## config.mk

```make
export PLATFORM = asap7
export DESIGN_NAME = mem_ctrl
export DESIGN_NICKNAME = d
export VERILOG_FILES = /design/src/rtl/mem_ctrl_pkg.sv /design/src/rtl/mem_lane_fill.sv /design/src/rtl/mem_ctrl.sv
export SDC_FILE = /design/constraint.sdc
export NUM_CORES = 1
export LEC_CHECK = 0
export BUFFER_PORTS_ARGS = -buffer_cell BUFx2_ASAP7_75t_R
export CORE_MARGIN = 0.5
export CORE_UTILIZATION = 60
export CORNER = WC
export DETAILED_ROUTE_END_ITERATION = 16
export PLACE_DENSITY = 0.93
export SETUP_SLACK_MARGIN = 10.0
export SLEW_MARGIN = 20
export SYNTH_ARGS = -nofsm -noshare
export SYNTH_HDL_FRONTEND = slang
export SYNTH_SLANG_ARGS = --single-unit
```

## constraint.sdc

```tcl
# times in ps, capacitances in fF
create_clock -name clk -period 646 [get_ports clk]
set_clock_uncertainty 5 [all_clocks]
set_input_delay 32.3 -clock clk [delete_from_list [all_inputs] [get_ports clk]]
set_output_delay 32.3 -clock clk [all_outputs]
set_load 10 [all_outputs]
```

## src/rtl/mem_ctrl_pkg.sv

```systemverilog
// rtl/mem_ctrl_pkg.sv - shared types and constants for the three-lane memory controller
package mem_ctrl_pkg;

   localparam int NUM_LANES           = 3;
   localparam int DEFAULT_DATA_LEN    = 16;
   localparam int DEFAULT_ADDRESS_LEN = 8;

   typedef enum logic [1:0] {
      IDLE  = 2'd0,
      ISSUE = 2'd1,
      WAIT  = 2'd2,
      RESP  = 2'd3
   } state_e;

endpackage

```

## src/rtl/mem_lane_fill.sv

```systemverilog
// rtl/mem_lane_fill.sv - copies the lowest enabled lane's address/data onto every disabled lane
module mem_lane_fill
   import mem_ctrl_pkg::*;
#(
   parameter int DATA_LEN    = DEFAULT_DATA_LEN,
   parameter int ADDRESS_LEN = DEFAULT_ADDRESS_LEN
) (
   input  logic [NUM_LANES-1:0]             mask_i,
   input  logic [NUM_LANES*ADDRESS_LEN-1:0] addr_i,
   input  logic [NUM_LANES*DATA_LEN-1:0]    wdata_i,
   output logic [NUM_LANES*ADDRESS_LEN-1:0] addr_o,
   output logic [NUM_LANES*DATA_LEN-1:0]    wdata_o
);

   logic [ADDRESS_LEN-1:0] fill_addr;
   logic [DATA_LEN-1:0]    fill_data;

   // Walk downwards so the lowest enabled lane is the last (winning) assignment.
   always_comb begin
      fill_addr = addr_i[(NUM_LANES-1)*ADDRESS_LEN +: ADDRESS_LEN];
      fill_data = wdata_i[(NUM_LANES-1)*DATA_LEN +: DATA_LEN];
      for (int i = NUM_LANES - 1; i >= 0; i--) begin
         if (mask_i[i]) begin
            fill_addr = addr_i[i*ADDRESS_LEN +: ADDRESS_LEN];
            fill_data = wdata_i[i*DATA_LEN +: DATA_LEN];
         end
      end
   end

   always_comb begin
      addr_o  = '0;
      wdata_o = '0;
      for (int i = 0; i < NUM_LANES; i++) begin
         addr_o[i*ADDRESS_LEN +: ADDRESS_LEN] = mask_i[i] ? addr_i[i*ADDRESS_LEN +: ADDRESS_LEN] : fill_addr;
         wdata_o[i*DATA_LEN +: DATA_LEN]      = mask_i[i] ? wdata_i[i*DATA_LEN +: DATA_LEN] : fill_data;
      end
   end

endmodule

```

## src/rtl/mem_ctrl.sv

```systemverilog
// rtl/mem_ctrl.sv - single-command controller driving a 3-port RAM; optional MEM_CTRL_COLLISION_CHECK_EN adds collision_err
module mem_ctrl
   import mem_ctrl_pkg::*;
#(
   parameter int DATA_LEN    = DEFAULT_DATA_LEN,
   parameter int ADDRESS_LEN = DEFAULT_ADDRESS_LEN
) (
   input  logic                             clk,
   input  logic                             rst_n,
   input  logic                             cmd_valid,
   output logic                             cmd_ready,
   input  logic                             cmd_write,
   input  logic [NUM_LANES-1:0]             cmd_mask,
   input  logic [NUM_LANES*ADDRESS_LEN-1:0] cmd_addr,
   input  logic [NUM_LANES*DATA_LEN-1:0]    cmd_wdata,
   output logic                             rsp_valid,
   input  logic                             rsp_ready,
   output logic [NUM_LANES*DATA_LEN-1:0]    rsp_data,
   output logic                             ram_read,
   output logic                             ram_write,
   output logic [NUM_LANES*ADDRESS_LEN-1:0] ram_address,
   output logic [NUM_LANES*DATA_LEN-1:0]    ram_data_in,
`ifdef MEM_CTRL_COLLISION_CHECK_EN
   output logic                             collision_err,
`endif
   input  logic [NUM_LANES*DATA_LEN-1:0]    ram_data_out
);

   localparam int AW = NUM_LANES * ADDRESS_LEN;
   localparam int DW = NUM_LANES * DATA_LEN;

   state_e               state_q, state_d;
   logic                 write_q;
   logic [NUM_LANES-1:0] mask_q;
   logic [AW-1:0]        addr_q, ram_addr_q, fill_addr;
   logic [DW-1:0]        wdata_q, ram_din_q, fill_wdata, rsp_data_q, rsp_data_d;
   logic                 handshake, issue_any;

   assign handshake = cmd_valid && (state_q == IDLE);
   assign issue_any = (state_q == ISSUE) && (|mask_q);

   mem_lane_fill #(
      .DATA_LEN    (DATA_LEN),
      .ADDRESS_LEN (ADDRESS_LEN)
   ) u_lane_fill (
      .mask_i  (mask_q),
      .addr_i  (addr_q),
      .wdata_i (wdata_q),
      .addr_o  (fill_addr),
      .wdata_o (fill_wdata)
   );

   always_ff @(posedge clk or negedge rst_n) begin
      if (!rst_n) state_q <= IDLE;
      else        state_q <= state_d;
   end

   always_comb begin
      state_d = state_q;
      case (state_q)
         IDLE:    if (cmd_valid) state_d = ISSUE;
         ISSUE:   state_d = write_q ? IDLE : WAIT;
         WAIT:    state_d = RESP;
         RESP:    if (rsp_ready) state_d = IDLE;
         default: state_d = IDLE;
      endcase
   end

   // RAM buses show the filled command only while issuing, otherwise the last issued value.
   always_comb begin
      cmd_ready   = (state_q == IDLE);
      rsp_valid   = (state_q == RESP);
      ram_read    = issue_any && !write_q;
      ram_write   = issue_any && write_q;
      ram_address = issue_any ? fill_addr : ram_addr_q;
      ram_data_in = (issue_any && write_q) ? fill_wdata : ram_din_q;
      rsp_data    = rsp_data_q;
   end

   always_comb begin
      rsp_data_d = '0;
      for (int i = 0; i < NUM_LANES; i++) begin
         if (mask_q[i]) rsp_data_d[i*DATA_LEN +: DATA_LEN] = ram_data_out[i*DATA_LEN +: DATA_LEN];
      end
   end

   always_ff @(posedge clk or negedge rst_n) begin
      if (!rst_n) begin
         write_q    <= 1'b0;
         mask_q     <= '0;
         addr_q     <= '0;
         wdata_q    <= '0;
         ram_addr_q <= '0;
         ram_din_q  <= '0;
         rsp_data_q <= '0;
      end else begin
         if (handshake) begin
            write_q <= cmd_write;
            mask_q  <= cmd_mask;
            addr_q  <= cmd_addr;
            wdata_q <= cmd_wdata;
         end
         if (issue_any) begin
            ram_addr_q <= fill_addr;
            if (write_q) ram_din_q <= fill_wdata;
         end
         if (state_q == WAIT) rsp_data_q <= rsp_data_d;
      end
   end

`ifdef MEM_CTRL_COLLISION_CHECK_EN
   always_comb begin
      collision_err = 1'b0;
      if (state_q == ISSUE && write_q) begin
         for (int i = 0; i < NUM_LANES; i++) begin
            for (int j = i + 1; j < NUM_LANES; j++) begin
               if (mask_q[i] && mask_q[j]
                   && addr_q[i*ADDRESS_LEN +: ADDRESS_LEN] == addr_q[j*ADDRESS_LEN +: ADDRESS_LEN]
                   && wdata_q[i*DATA_LEN +: DATA_LEN] != wdata_q[j*DATA_LEN +: DATA_LEN])
                  collision_err = 1'b1;
            end
         end
      end
   end
`endif

endmodule

```

# --- Yosys cells after proc, flatten, opt, wreduce, memory -nomap -nowiden ---
# Cells that the tools add are included.
classes:
  mux: 19
  n_reduce_logical: 9
  eq_ne: 5
op_table:
  columns: ["operator", "n"]
  rows:
  - ["16-bit two-way mux", 8]
  - ["48-bit two-way mux", 1]
  - ["8-bit two-way mux", 5]
  - ["24-bit two-way mux", 1]
  - ["2-bit case mux with 4 select lines", 1]
  - ["2-bit two-way mux", 3]
  - ["2-bit equality test (second input constant)", 2]
  - ["1-bit logical AND", 4]
  - ["2-bit AND reduction", 2]
  - ["3-bit OR reduction", 1]
  - ["2-bit by 1-bit equality test with 1-bit output (second input constant)", 1]
  - ["2-bit logical NOT", 1]
  - ["2-bit by 1-bit inequality test with 1-bit output (second input constant)", 1]
  - ["2-bit inequality test (second input constant)", 1]
  - ["1-bit logical NOT", 1]
totals:
  inputBits: 128
  word_cells: 41
  regBits: 198
  out_inout_bits: 124

# --- Longest topological paths before layout ---
# Gate-level depths: netlist (run 1).
depth:
  depth_word: 4
  depth_mapped: 7
  mapped_depth_nobuf: 5

# --- By module ---
# From an unflattened synthesis (run 1), not the netlist that was laid out.
hier_totals:
  hier_cells: 1220
  hier_area_um2: 160.613
modules_own_cells:
  columns: ["module", "cells_per_inst", "n_inst", "area_each_um2"]
  rows:
  - ["mem_ctrl", 924, 1, 132.459]
  - ["mem_lane_fill", 296, 1, 28.154]

# --- Worst setup path before layout (run 1) ---
# OpenSTA, ideal clock, no wires.
synth_timing:
  path_kind: "reg-to-reg"
  from: "register mask_q[1]"
  to: "register ram_din_q[46]"
  t_required_ps: 583.9
  slack_ps: 168.8
  arrival_ps: 415.1
  stages_incl_launch_ff: 8
  n_path_buf: 3
  period_less_slack_ps: 477.2
  path_cell_list: "DFFASRHQNx1 -> BUFx4f -> AND3x1 -> OR4x2 -> BUFx6f -> BUFx12f -> AND2x2 -> AOI21x1"
synth_between:
  elab_chain_cells: 3
  elab_cells_between_ends: 6
synth_rtl:
  columns: ["element", "line_no", "rtl"]
  rows:
  - ["from (decl)", "mem_ctrl.sv:34", "logic [NUM_LANES-1:0] mask_q;"]
  - ["from (signal assigned)", "mem_ctrl.sv:99", "mask_q <= cmd_mask;"]
  - ["16-bit two-way mux / 3-bit OR reduction (equally long branches)", "mem_lane_fill.sv:23, mem_ctrl.sv:40", null]
  - ["16-bit two-way mux / 1-bit logical AND (equally long branches)", "mem_lane_fill.sv:23, mem_ctrl.sv:40", null]
  - ["16-bit two-way mux / 2-bit AND reduction (equally long branches)", null, null]
  - ["to (signal assigned)", "mem_ctrl.sv:105", "if (write_q) ram_din_q <= fill_wdata;"]
  - ["to (decl)", "mem_ctrl.sv:36", "logic [DW-1:0] wdata_q, ram_din_q, fill_wdata, rsp_data_q, rsp_data_d;"]
# Several ways; a longest one is shown, not always the timed one.
# A chain may end at the register's enable or synchronous reset.

# --- Worst setup path in the final report (run 1) ---
layout_timing:
  from: "register mask_q[1]"
  to: "output port ram_data_in[1]"
layout_between:
  elab_chain_cells: 4
  elab_cells_between_ends: 7
layout_rtl:
  columns: ["element", "line_no", "rtl"]
  rows:
  - ["16-bit two-way mux / 3-bit OR reduction (equally long branches)", "mem_lane_fill.sv:23, mem_ctrl.sv:40", null]
  - ["16-bit two-way mux / 1-bit logical AND (equally long branches)", "mem_lane_fill.sv:23, mem_ctrl.sv:40", null]
  - ["16-bit two-way mux / 1-bit logical AND (equally long branches)", "mem_lane_fill.sv:35, mem_ctrl.sv:76", null]
  - ["48-bit two-way mux *", "mem_ctrl.sv:76", "ram_data_in = (issue_any && write_q) ? fill_wdata : ram_din_q;"]
  - ["to (decl)", "mem_ctrl.sv:22", "output logic [NUM_LANES*DATA_LEN-1:0] ram_data_in,"]
# Mark *: on every way between the ends. The rest lies on a longest branch, timed or not.

==> flow_metrics.env, run 1 <==
export IMPL_cp_end_kind="output pin"
export IMPL_regArea_um2=75.06
export IMPL_synth_compound_area_share_pct=23.02
export IMPL_n_antenna_cell=0
export IMPL_synth_most_common_cell="DFFASRHQNx1"
export IMPL_avgViaCountPerCell=7.292
export IMPL_use_m4_pct=5.002
export IMPL_synth_xor_area_share_pct=0
export IMPL_grt_pass1_vias=11748
export IMPL_cap_violations=0
export IMPL_swShare_pct=50.40
export IMPL_drive_gt1_share_pct=49.11
export IMPL_setup_tns_final_ps=0
export IMPL_syn_cell_area_um2=140.4
export IMPL_io_buffers=251
export IMPL_worstPathCellList="BUFx2, INVx3, AO21x1, OA211x2, AOI21x1, BUFx2"
export IMPL_fin_crit_ps=627.1
export IMPL_grt_use_m2_pct=40.52
export IMPL_setup_violations=0
export IMPL_grtUsagem3_pct=42.24
export IMPL_critical_path_class="reg2out"
export IMPL_p_per_area_nw_per_um2=10810
export IMPL_place_congestion=0.5649
export IMPL_synth_seq_area_share_pct=53.46
export IMPL_yosys_top_cells_area="DFFASRHQNx1 (53%), AO21x1 (9.8%), AND2x2 (6.4%)"
export IMPL_ys_types=27
export IMPL_cpMaxStageDelayCell="DFFASRHQNx1"
export IMPL_area_delta_synth_final_pct=41.27
export IMPL_wl_per_cell_um=2.399
export IMPL_synth_comb_area_leader="compound AO/OA/AOI/OAI gates"
export IMPL_root_buffer="BUFx4"
export IMPL_p_seq_share_pct=27.1
export IMPL_clock_latency_ps=130
export IMPL_synth_top_area_share_pct=53.46
export IMPL_cts_inserted_buffers=17
export IMPL_rsz0062_at_grt="yes"
export IMPL_final_area_um2=198.3
export IMPL_p_leak_nw=2019
export IMPL_grt_ovfl_total=0
export IMPL_clk_pin_slew_ps=30
export IMPL_start_util_pct=60.98
export IMPL_multi_input_area_um2=55.20
export IMPL_slew_limit_headroom_pct=26.35
export IMPL_post_route_period_util_pct=97.08
export IMPL_synth_common_cells="DFFASRHQNx1 (198), AO21x1 (158), AND2x2 (103)"
export IMPL_clock_sinks=198
export IMPL_synthSimpleGateAreaFrac_pct=16.23
export IMPL_maxSlewViolCount=0
export IMPL_placed_cells=1438
export IMPL_dieArea_um2=265.6
export IMPL_post_route_util_pct=86.14
export IMPL_nNetsFinal=1809
export IMPL_intPower_mw=1.061
export IMPL_first_iter_violations=377
export IMPL_fp_dieW_um=16.30
export IMPL_p_clk_share_pct=10.6
export IMPL_synthFlopType="DFFASRHQNx1"
export IMPL_synth_fa_ha_area_share_pct=0
export IMPL_synth_seq_cells=198
export IMPL_dieHeight_um=16.30
export IMPL_status="finished clean"
export IMPL_grt_pass1_wl_um=6282
export IMPL_max_freq_ghz=1.595
export IMPL_synth_area_leader_cell="DFFASRHQNx1"
export IMPL_drtAntennaViolNets=0
export IMPL_worstPathRequired_ps=609
export IMPL_startpoint_type="flop"
export IMPL_place_area_um2=167.0
export IMPL_hold_violations=0
export IMPL_worstPathArrival_ps=590
export IMPL_fp_coreArea_um2=230.2
export IMPL_top_usage_layer="M3"
export IMPL_cts_tree="done"
export IMPL_ir_drop_uv=5138
export IMPL_p_comb_share_pct=62.4
export IMPL_wl_um=4332
export IMPL_vias=13170
export IMPL_cts_buffer_depth=2
export IMPL_fill_cells=714
export IMPL_critPathMaxFanout=39
export IMPL_drcViolationCount=0
export IMPL_async_flop_share_pct=100.0
export IMPL_track_usage_pct=18.78
export IMPL_grt_max_degree=68
export IMPL_row_count=56
export IMPL_synth_cells=928
export IMPL_finalNonFillerCells=1806
export IMPL_crit_top_cell="BUFx2"
export IMPL_p_sw_mw=1.080
export IMPL_drt_pass1_iterations=4
export IMPL_yosys_warnings=1
export IMPL_worst_pin_slew_ps=235.7
export IMPL_cpPeakStageDelay_ps=96
export IMPL_syn_area_per_cell_um2=0.1513
export IMPL_hp_class="in2reg"
export IMPL_cts_max_level=4
export IMPL_hpwl_um=2232
export IMPL_pin_count=252
-- worst max-delay path: cells and delay by family (launching register included) --
kind	cells	cell delay, ps
AOI/OAI and AO/OA	3	141
buffers and inverters	3	211
DFF	1	96
-- flip-flops by register name (all words and copies together) (netlist names) --
register / count
mask_q: 3
state_q: 2
rsp_data: 48
write_q: 1
addr_q: 24
ram_addr_q: 24
wdata_q: 48
ram_din_q: 48
-- layout make-up --
class | instances | area share (%)
flip-flops and latches | 198 | 37.84
multi-input cells | 561 | 27.83
repair buffers | 610 | 23.15
tie cells | 198 | 4.366
inverters | 95 | 2.176
clock buffers | 19 | 1.904
well taps | 112 | 1.647
clock inverters | 13 | 1.081
-- metrics by stage --
| step | total power [mW] | hold slack (ps) | worst slack (ps) |
|---|---|---|---|
| floorplan | 1.588 | -0.9478 | 168.8 |
| global placement | 1.777 | 54.09 | 103.7 |
| detailed placement | 1.796 | 54.42 | 97.83 |
| CTS | 2.076 | -44.60 | 10.05 |
| global route | 2.183 | 0.03113 | 0.9573 |
| finish | 2.144 | 4.464 | 18.85 |
-- power groups by stage --
| stage | Clock (mW) | Sequential (mW) | Combinational [mW] |
|---|---|---|---|
| 2_1_floorplan | 0 | 0.562 | 1.03 |
| 3_3_place_gp | 0 | 0.576 | 1.20 |
| 3_5_place_dp | 0 | 0.579 | 1.22 |
| 4_1_cts | 0.222 | 0.572 | 1.28 |
| 5_1_grt | 0.234 | 0.585 | 1.36 |
| 6_report | 0.227 | 0.580 | 1.34 |
-- worst paths after layout --
path | cells past startpoint | start | end | slack (ps)
setup / recovery | 6 | mask_q[1]$_DFFE_PN0P_ | ram_data_in[1] | 19
hold / removal | 5 | cmd_write | write_q$_DFFE_PN0P_ | 4
setup reg to reg | 6 | mask_q[1]$_DFFE_PN0P_ | rsp_data[22]$_DFFE_PN0P_ | 129
hold reg to reg | 1 | ram_din_q[9]$_DFFE_PN0P_ | ram_din_q[9]$_DFFE_PN0P_ | 74
max in group asynchronous | 5 | rst_n | addr_q[22]$_DFFE_PN0P_ | 524
min in group asynchronous | 5 | rst_n | ram_din_q[7]$_DFFE_PN0P_ | 11
-- placed cells by master (no fill, tap or decap), types with 16 or more instances in the layout --
master and count:
AND2x2 102, AND3x1 68, AO21x1 158, AO221x1 17, AO222x2 16, AOI21x1 50, BUFx10 20, BUFx2 578
BUFx3 17, DFFASRHQNx1 198, INVx1 91, NAND2x1 21, NOR2x1 28, OA211x2 21, OA21x2 19, OR2x2 22
TIEHIx1 198
-- what timing repair did --
item                                    CTS  global route
hold buffers                            295            33
endpoints found under the setup margin   65            59
hold endpoints to repair                192            19
setup buffers                             3             3
-- per-layer routing --
layer	routed length, um	part of all wire [%]
M2	1106	26
M3	2346	54
M4	707	16
M5	172	4.0
M6	0	0
M7	0	0
-- logic make-up (layout without fill, tap and decap cells) --
logic type	after synthesis	in the layout
AOI/OAI and AO/OA	303	303
DFF	198	198
buffers and inverters	168	737
and+or+nand+nor	258	258
other	1	198
No activity file was read; power rests on OpenSTA's default activity.
==> run 2: changes to the inputs <==
--- a/constraint.sdc
+++ b/constraint.sdc
@@ -4,3 +4,3 @@
 set_input_delay 32.3 -clock clk [delete_from_list [all_inputs] [get_ports clk]]
 set_output_delay 32.3 -clock clk [all_outputs]
-set_load 10 [all_outputs]
+set_load 1 [all_outputs]
==> run 2 against run 1 <==
Against the previous run: clock power is 2% lower; cell area hardly changed; largest power group unchanged; non-clock buffer count fell by 2; sequential share of layout area about the same; combinational power is 31% lower; highest routed layer is now M7; flip-flop and latch count unchanged; via count grew 2.2%.
==> flow_metrics.env, run 2 (synthesis gave the netlist of run 1 again) <==
export IMPL_status="finished clean"
export IMPL_avgViaCountPerCell=7.466
export IMPL_cp_end_kind="output pin"
export IMPL_setup_tns_final_ps=0
export IMPL_n_antenna_cell=0
export IMPL_crit_path_end="ram_data_in[35]"
export IMPL_fp_dieW_um=16.30
export IMPL_worstPathRequired_ps=609
export IMPL_critical_path_class="reg2out"
export IMPL_grt_max_degree=83
export IMPL_start_util_pct=60.98
export IMPL_m3_wirelength_um=2478
export IMPL_drtAntennaViolNets=0
export IMPL_fill_cells=767
export IMPL_m2_length_um=1126
export IMPL_fp_coreArea_um2=230.2
export IMPL_track_usage_pct=19.16
export IMPL_hold_violations=0
export IMPL_cap_violations=0
export IMPL_cts_tree="done"
export IMPL_startpoint="mask_q[0]$_DFFE_PN0P_"
export IMPL_reg2reg_from="state_q[1]$_DFFE_PN0P_"
export IMPL_io_buffers=251
export IMPL_maxSlewViolCount=0
export IMPL_layout_commonest_cell="BUFx2"
export IMPL_row_count=56
export IMPL_p_leak_nw=2011
export IMPL_grt_pass1_wl_um=6385
export IMPL_clk_pin_slew_ps=28
export IMPL_setup_violations=0
export IMPL_ir_drop_uv=3652
export IMPL_critPathMaxFanout=30
export IMPL_area_delta_synth_final_pct=41.17
export IMPL_worstPathArrival_ps=597
export IMPL_post_route_period_util_pct=98.20
export IMPL_placed_cells=1432
export IMPL_max_freq_ghz=1.576
export IMPL_wl_m4_um=752
export IMPL_dieHeight_um=16.30
export IMPL_wl_um=4614
export IMPL_rr_worst_depth=6
export IMPL_cts_max_level=4
export IMPL_clock_latency_ps=129
export IMPL_slew_limit_headroom_pct=24.53
export IMPL_rsz0062_at_grt="yes"
export IMPL_nNetsFinal=1807
export IMPL_finalNonFillerCells=1803
export IMPL_worst_pin_slew_ps=241.5
export IMPL_root_buffer="BUFx4"
export IMPL_most_common_layout_cells="BUFx2 (587), DFFASRHQNx1 (198), TIEHIx1 (198), AO21x1 (158), AND2x2 (103)"
export IMPL_place_congestion=0.5671
export IMPL_timing_rr_end="addr_q[21]$_DFFE_PN0P_"
export IMPL_drive_gt1_share_pct=48.97
export IMPL_grt_pass1_vias=11967
export IMPL_cts_inserted_buffers=17
export IMPL_hp_class="in2async"
export IMPL_grt_ovfl_total=0
export IMPL_dieArea_um2=265.6
export IMPL_p_per_area_nw_per_um2=8720
export IMPL_fin_crit_ps=634.4
export IMPL_clock_sinks=198
export IMPL_cts_buffer_depth=2
export IMPL_r2r_setup_slack_ps=154
export IMPL_drcViolationCount=0
export IMPL_wl_per_cell_um=2.559
export IMPL_pin_count=252
export IMPL_vias=13461
export IMPL_drt_pass1_iterations=4
export IMPL_hpwl_um=2184
export IMPL_startpoint_type="flop"
export IMPL_first_iter_violations=421
==> run 2: changes by cell type in the layout (fill, tap and decap cells not counted), moves of 2 or more <==
cell and change:
BUFx5 -2, BUFx3 -11, BUFx4f +3, INVx6 -3, INVx5 +2, BUFx2 +9, BUFx6f -4
==> run 2: area by class of cell <==
cell class	instances	area (um2)	share of cell area, %
multi-input cells	561	55.13	27.81
clock inverters	12	2.158	1.089
repair buffers	608	45.88	23.15
tie cells	198	8.661	4.369
flip-flops and latches	198	75.06	37.87
clock buffers	19	3.747	1.890
well taps	112	3.266	1.648
inverters	95	4.316	2.177
==> run 2: worst min-delay path by stage <==
stage | endpoint | cells after the start
CTS | wdata_q[46]$_DFFE_PN0P_ | 3
global route | wdata_q[30]$_DFFE_PN0P_ | 5
detailed placement | ram_din_q[37]$_DFFE_PN0P_ | 1
finish | wdata_q[39]$_DFFE_PN0P_ | 5
global placement | ram_din_q[7]$_DFFE_PN0P_ | 1
floorplan | addr_q[0]$_DFFE_PN0P_ | 0
==> run 2: metrics by stage <==
step	hold WS, ps	instance area [um2]	setup slack (ps)	power [mW]	utilization (%)
floorplan	-0.9478	149.0	243.3	1.176	-
CTS	-46.00	193.8	10.46	1.643	84.18
global placement	57.52	166.4	119.2	1.361	72.26
detailed placement	59.44	166.4	114.0	1.375	72.26
global route	-0.1721	198.2	2.120	1.763	86.09
finish	2.658	198.2	11.61	1.728	86.09
==> run 2: critical path: stages (launching register included) <==
cell and delay (ps):
DFFASRHQNx1 104, BUFx4f 66, INVx3 53, BUFx3 73, AND3x1 56, AO221x1 37, AOI21x1 23, BUFx2 46
==> run 2: what timing repair did <==
action / CTS / global route
hold buffers: 293 / 40
setup endpoints to repair: 62 / 66
endpoints found under the hold margin: 203 / 23
setup buffers: 0 / 2
==> run 2: routing by layer <==
| layer | global-route usage (%) | part of all wire [%] |
|---|---|---|
| M7 | 0 | 0.28 |
| M6 | 0 | 0.17 |
| M5 | 5.621 | 5.0 |
| M2 | 40.88 | 24 |
| M4 | 4.928 | 16 |
| M3 | 42.45 | 54 |
==> run 2: report_power, final <==
group | internal (mW) | switching, mW
Combinational | 0.455 | 0.465
Sequential | 0.487 | 0.0973
Clock | 0.105 | 0.118
Total | 1.05 | 0.680
==> run 3: changes to the inputs <==
CORE_ASPECT_RATIO = 2   (was default)
CORE_UTILIZATION = 55   (was 60)
PLACE_DENSITY = 0.87   (was 0.93)
clock period = 600 ps   (was 646 ps; I/O delays follow)
==> run 3 against run 2 <==
Against the previous run: flip-flop and latch count did not move; cell count rose by 0.72%; largest power group unchanged; highest routed layer is now M6; critical endpoint is now ram_data_in[32]; global-route usage fell by 2.3 points.
==> flow_metrics.env, run 3 (synthesis gave the netlist of run 1 again) <==
export IMPL_finalNonFillerCells=1816
export IMPL_dp_slack_ps=114.0
export IMPL_nNetsFinal=1767
export IMPL_row_count=83
export IMPL_cts_buffer_depth=2
export IMPL_cts_max_level=4
export IMPL_status="finished clean"
export IMPL_worst_slack_ps=14.26
export IMPL_placed_cells=1494
export IMPL_p_leak_nw=2002
export IMPL_fp_coreArea_um2=251.7
export IMPL_cts_inserted_buffers=17
export IMPL_critPathMaxFanout=33
export IMPL_hold_violations=0
export IMPL_cpMaxStageDelayCell="DFFASRHQNx1"
export IMPL_post_route_util_pct=78.86
export IMPL_power_total_mw=1.912
export IMPL_clock_sinks=198
export IMPL_wl_um=4199
export IMPL_final_area_um2=198.5
export IMPL_place_congestion=0.5574
export IMPL_grt_ovfl_total=0
export IMPL_p_per_area_nw_per_um2=9630
export IMPL_setup_violations=0
export IMPL_post_route_period_util_pct=97.62
export IMPL_drive_gt1_share_pct=47.70
export IMPL_first_iter_violations=301
export IMPL_rsz0062_at_grt="yes"
export IMPL_critical_path_class="reg2out"
export IMPL_dieHeight_um=23.59
export IMPL_crit_path_end="ram_data_in[32]"
export IMPL_place_area_um2=168.9
export IMPL_dieArea_um2=290.1
export IMPL_worstPathCellList="BUFx10, INVx4, BUFx6f, AND3x1, AO221x1, AOI21x1, BUFx2"
export IMPL_start_util_pct=55.78
export IMPL_fill_cells=999
export IMPL_drtAntennaViolNets=0
export IMPL_ir_drop_uv=9806
export IMPL_worstPathRequired_ps=565
export IMPL_worst_pin_slew_ps=208.7
export IMPL_hp_class="in2async"
export IMPL_slew_limit_headroom_pct=34.78
export IMPL_clk_pin_slew_ps=22
export IMPL_cp_end_kind="output pin"
export IMPL_fin_crit_ps=585.7
export IMPL_avgViaCountPerCell=7.003
export IMPL_cts_tree="done"
export IMPL_startpoint_type="flop"
export IMPL_fp_dieW_um=12.30
export IMPL_track_usage_pct=16.86
export IMPL_vias=12718
export IMPL_timing_rr_end="rsp_data[3]$_DFFE_PN0P_"
export IMPL_area_delta_synth_final_pct=41.37
export IMPL_pin_count=252
export IMPL_reg2reg_from="mask_q[0]$_DFFE_PN0P_"
export IMPL_most_common_layout_cells="BUFx2 (548), DFFASRHQNx1 (198), TIEHIx1 (198), AO21x1 (158), AND2x2 (101)"
export IMPL_drt_pass1_iterations=5
export IMPL_root_buffer="BUFx8"
export IMPL_cap_violations=0
export IMPL_maxSlewViolCount=0
export IMPL_io_buffers=251
export IMPL_grt_pass1_vias=11929
export IMPL_r2r_setup_slack_ps=105
export IMPL_startpoint="mask_q[0]$_DFFE_PN0P_"
export IMPL_drcViolationCount=0
export IMPL_grt_max_degree=74
export IMPL_n_antenna_cell=0
export IMPL_hpwl_um=2357
export IMPL_cpPeakStageDelay_ps=108
export IMPL_grt_pass1_wl_um=6154
export IMPL_wl_per_cell_um=2.312
export IMPL_clock_latency_ps=116
export IMPL_layout_commonest_cell="BUFx2"
export IMPL_worstPathArrival_ps=551
export IMPL_rr_worst_depth=6
export IMPL_max_freq_ghz=1.707
## run 3: layout make-up
type,count,area (um2),area share (%)
Clock inverter,5,0.4082,0.2057
Multi-Input combinational cell,561,55.24,27.83
Tie cell,198,8.661,4.363
Tap cell,166,4.841,2.439
Sequential cell,198,75.06,37.81
Inverter,95,4.301,2.167
Clock buffer,25,6.721,3.386
Timing Repair Buffer,568,43.26,21.79
## run 3: stage by stage
step                setup TNS [ps]  hold WS (ps)
floorplan                        0        -3.248
global placement                 0         57.46
detailed placement               0         58.23
CTS                              0         3.449
global route               -0.6901         5.125
finish                           0        0.3827
## run 3: worst min-delay path by stage
stage | start | endpoint | slack (ps) | cells past startpoint
floorplan | rst_n | addr_q[0]$_DFFE_PN0P_ | -3 | 0
global placement | rst_n | rsp_data[33]$_DFFE_PN0P_ | 57 | 1
detailed placement | rst_n | rsp_data[27]$_DFFE_PN0P_ | 58 | 1
CTS | ram_data_out[34] | rsp_data[34]$_DFFE_PN0P_ | 3 | 5
global route | ram_data_out[25] | rsp_data[25]$_DFFE_PN0P_ | 5 | 5
finish | rst_n | rsp_data[27]$_DFFE_PN0P_ | 0.4 | 4
## run 3: repair_timing
action                     CTS  global route
hold buffers               288             0
cloned                       0             1
pin swaps                    0             0
hold endpoints to repair   198             0
setup endpoints to repair   33            66
setup buffers                0             1
## run 3: layer usage
layer,vias to the layer above,wire (um),track usage [%]
M7,-,0,0
M6,0,1,0
M5,2,180,4.595
M4,208,549,4.256
M3,1432,2339,37.70
M2,6724,1128,35.62
M1,4352,-,-
## run 3: worst max-delay path, delay by kind of cell, from the launching register on
family                 cells  cell delay [ps]
buffers and inverters      4              186
flip-flops                 1              108
AO/OA/AOI/OAI              2               62
AND/OR/NAND/NOR            1               50
## run 3: power by group
group	internal [mW]	total (mW)	switching, mW
sequential	0.526	0.626	0.0996
clock	0.188	0.308	0.120
combinational	0.490	0.978	0.487
total	1.20	1.91	0.706
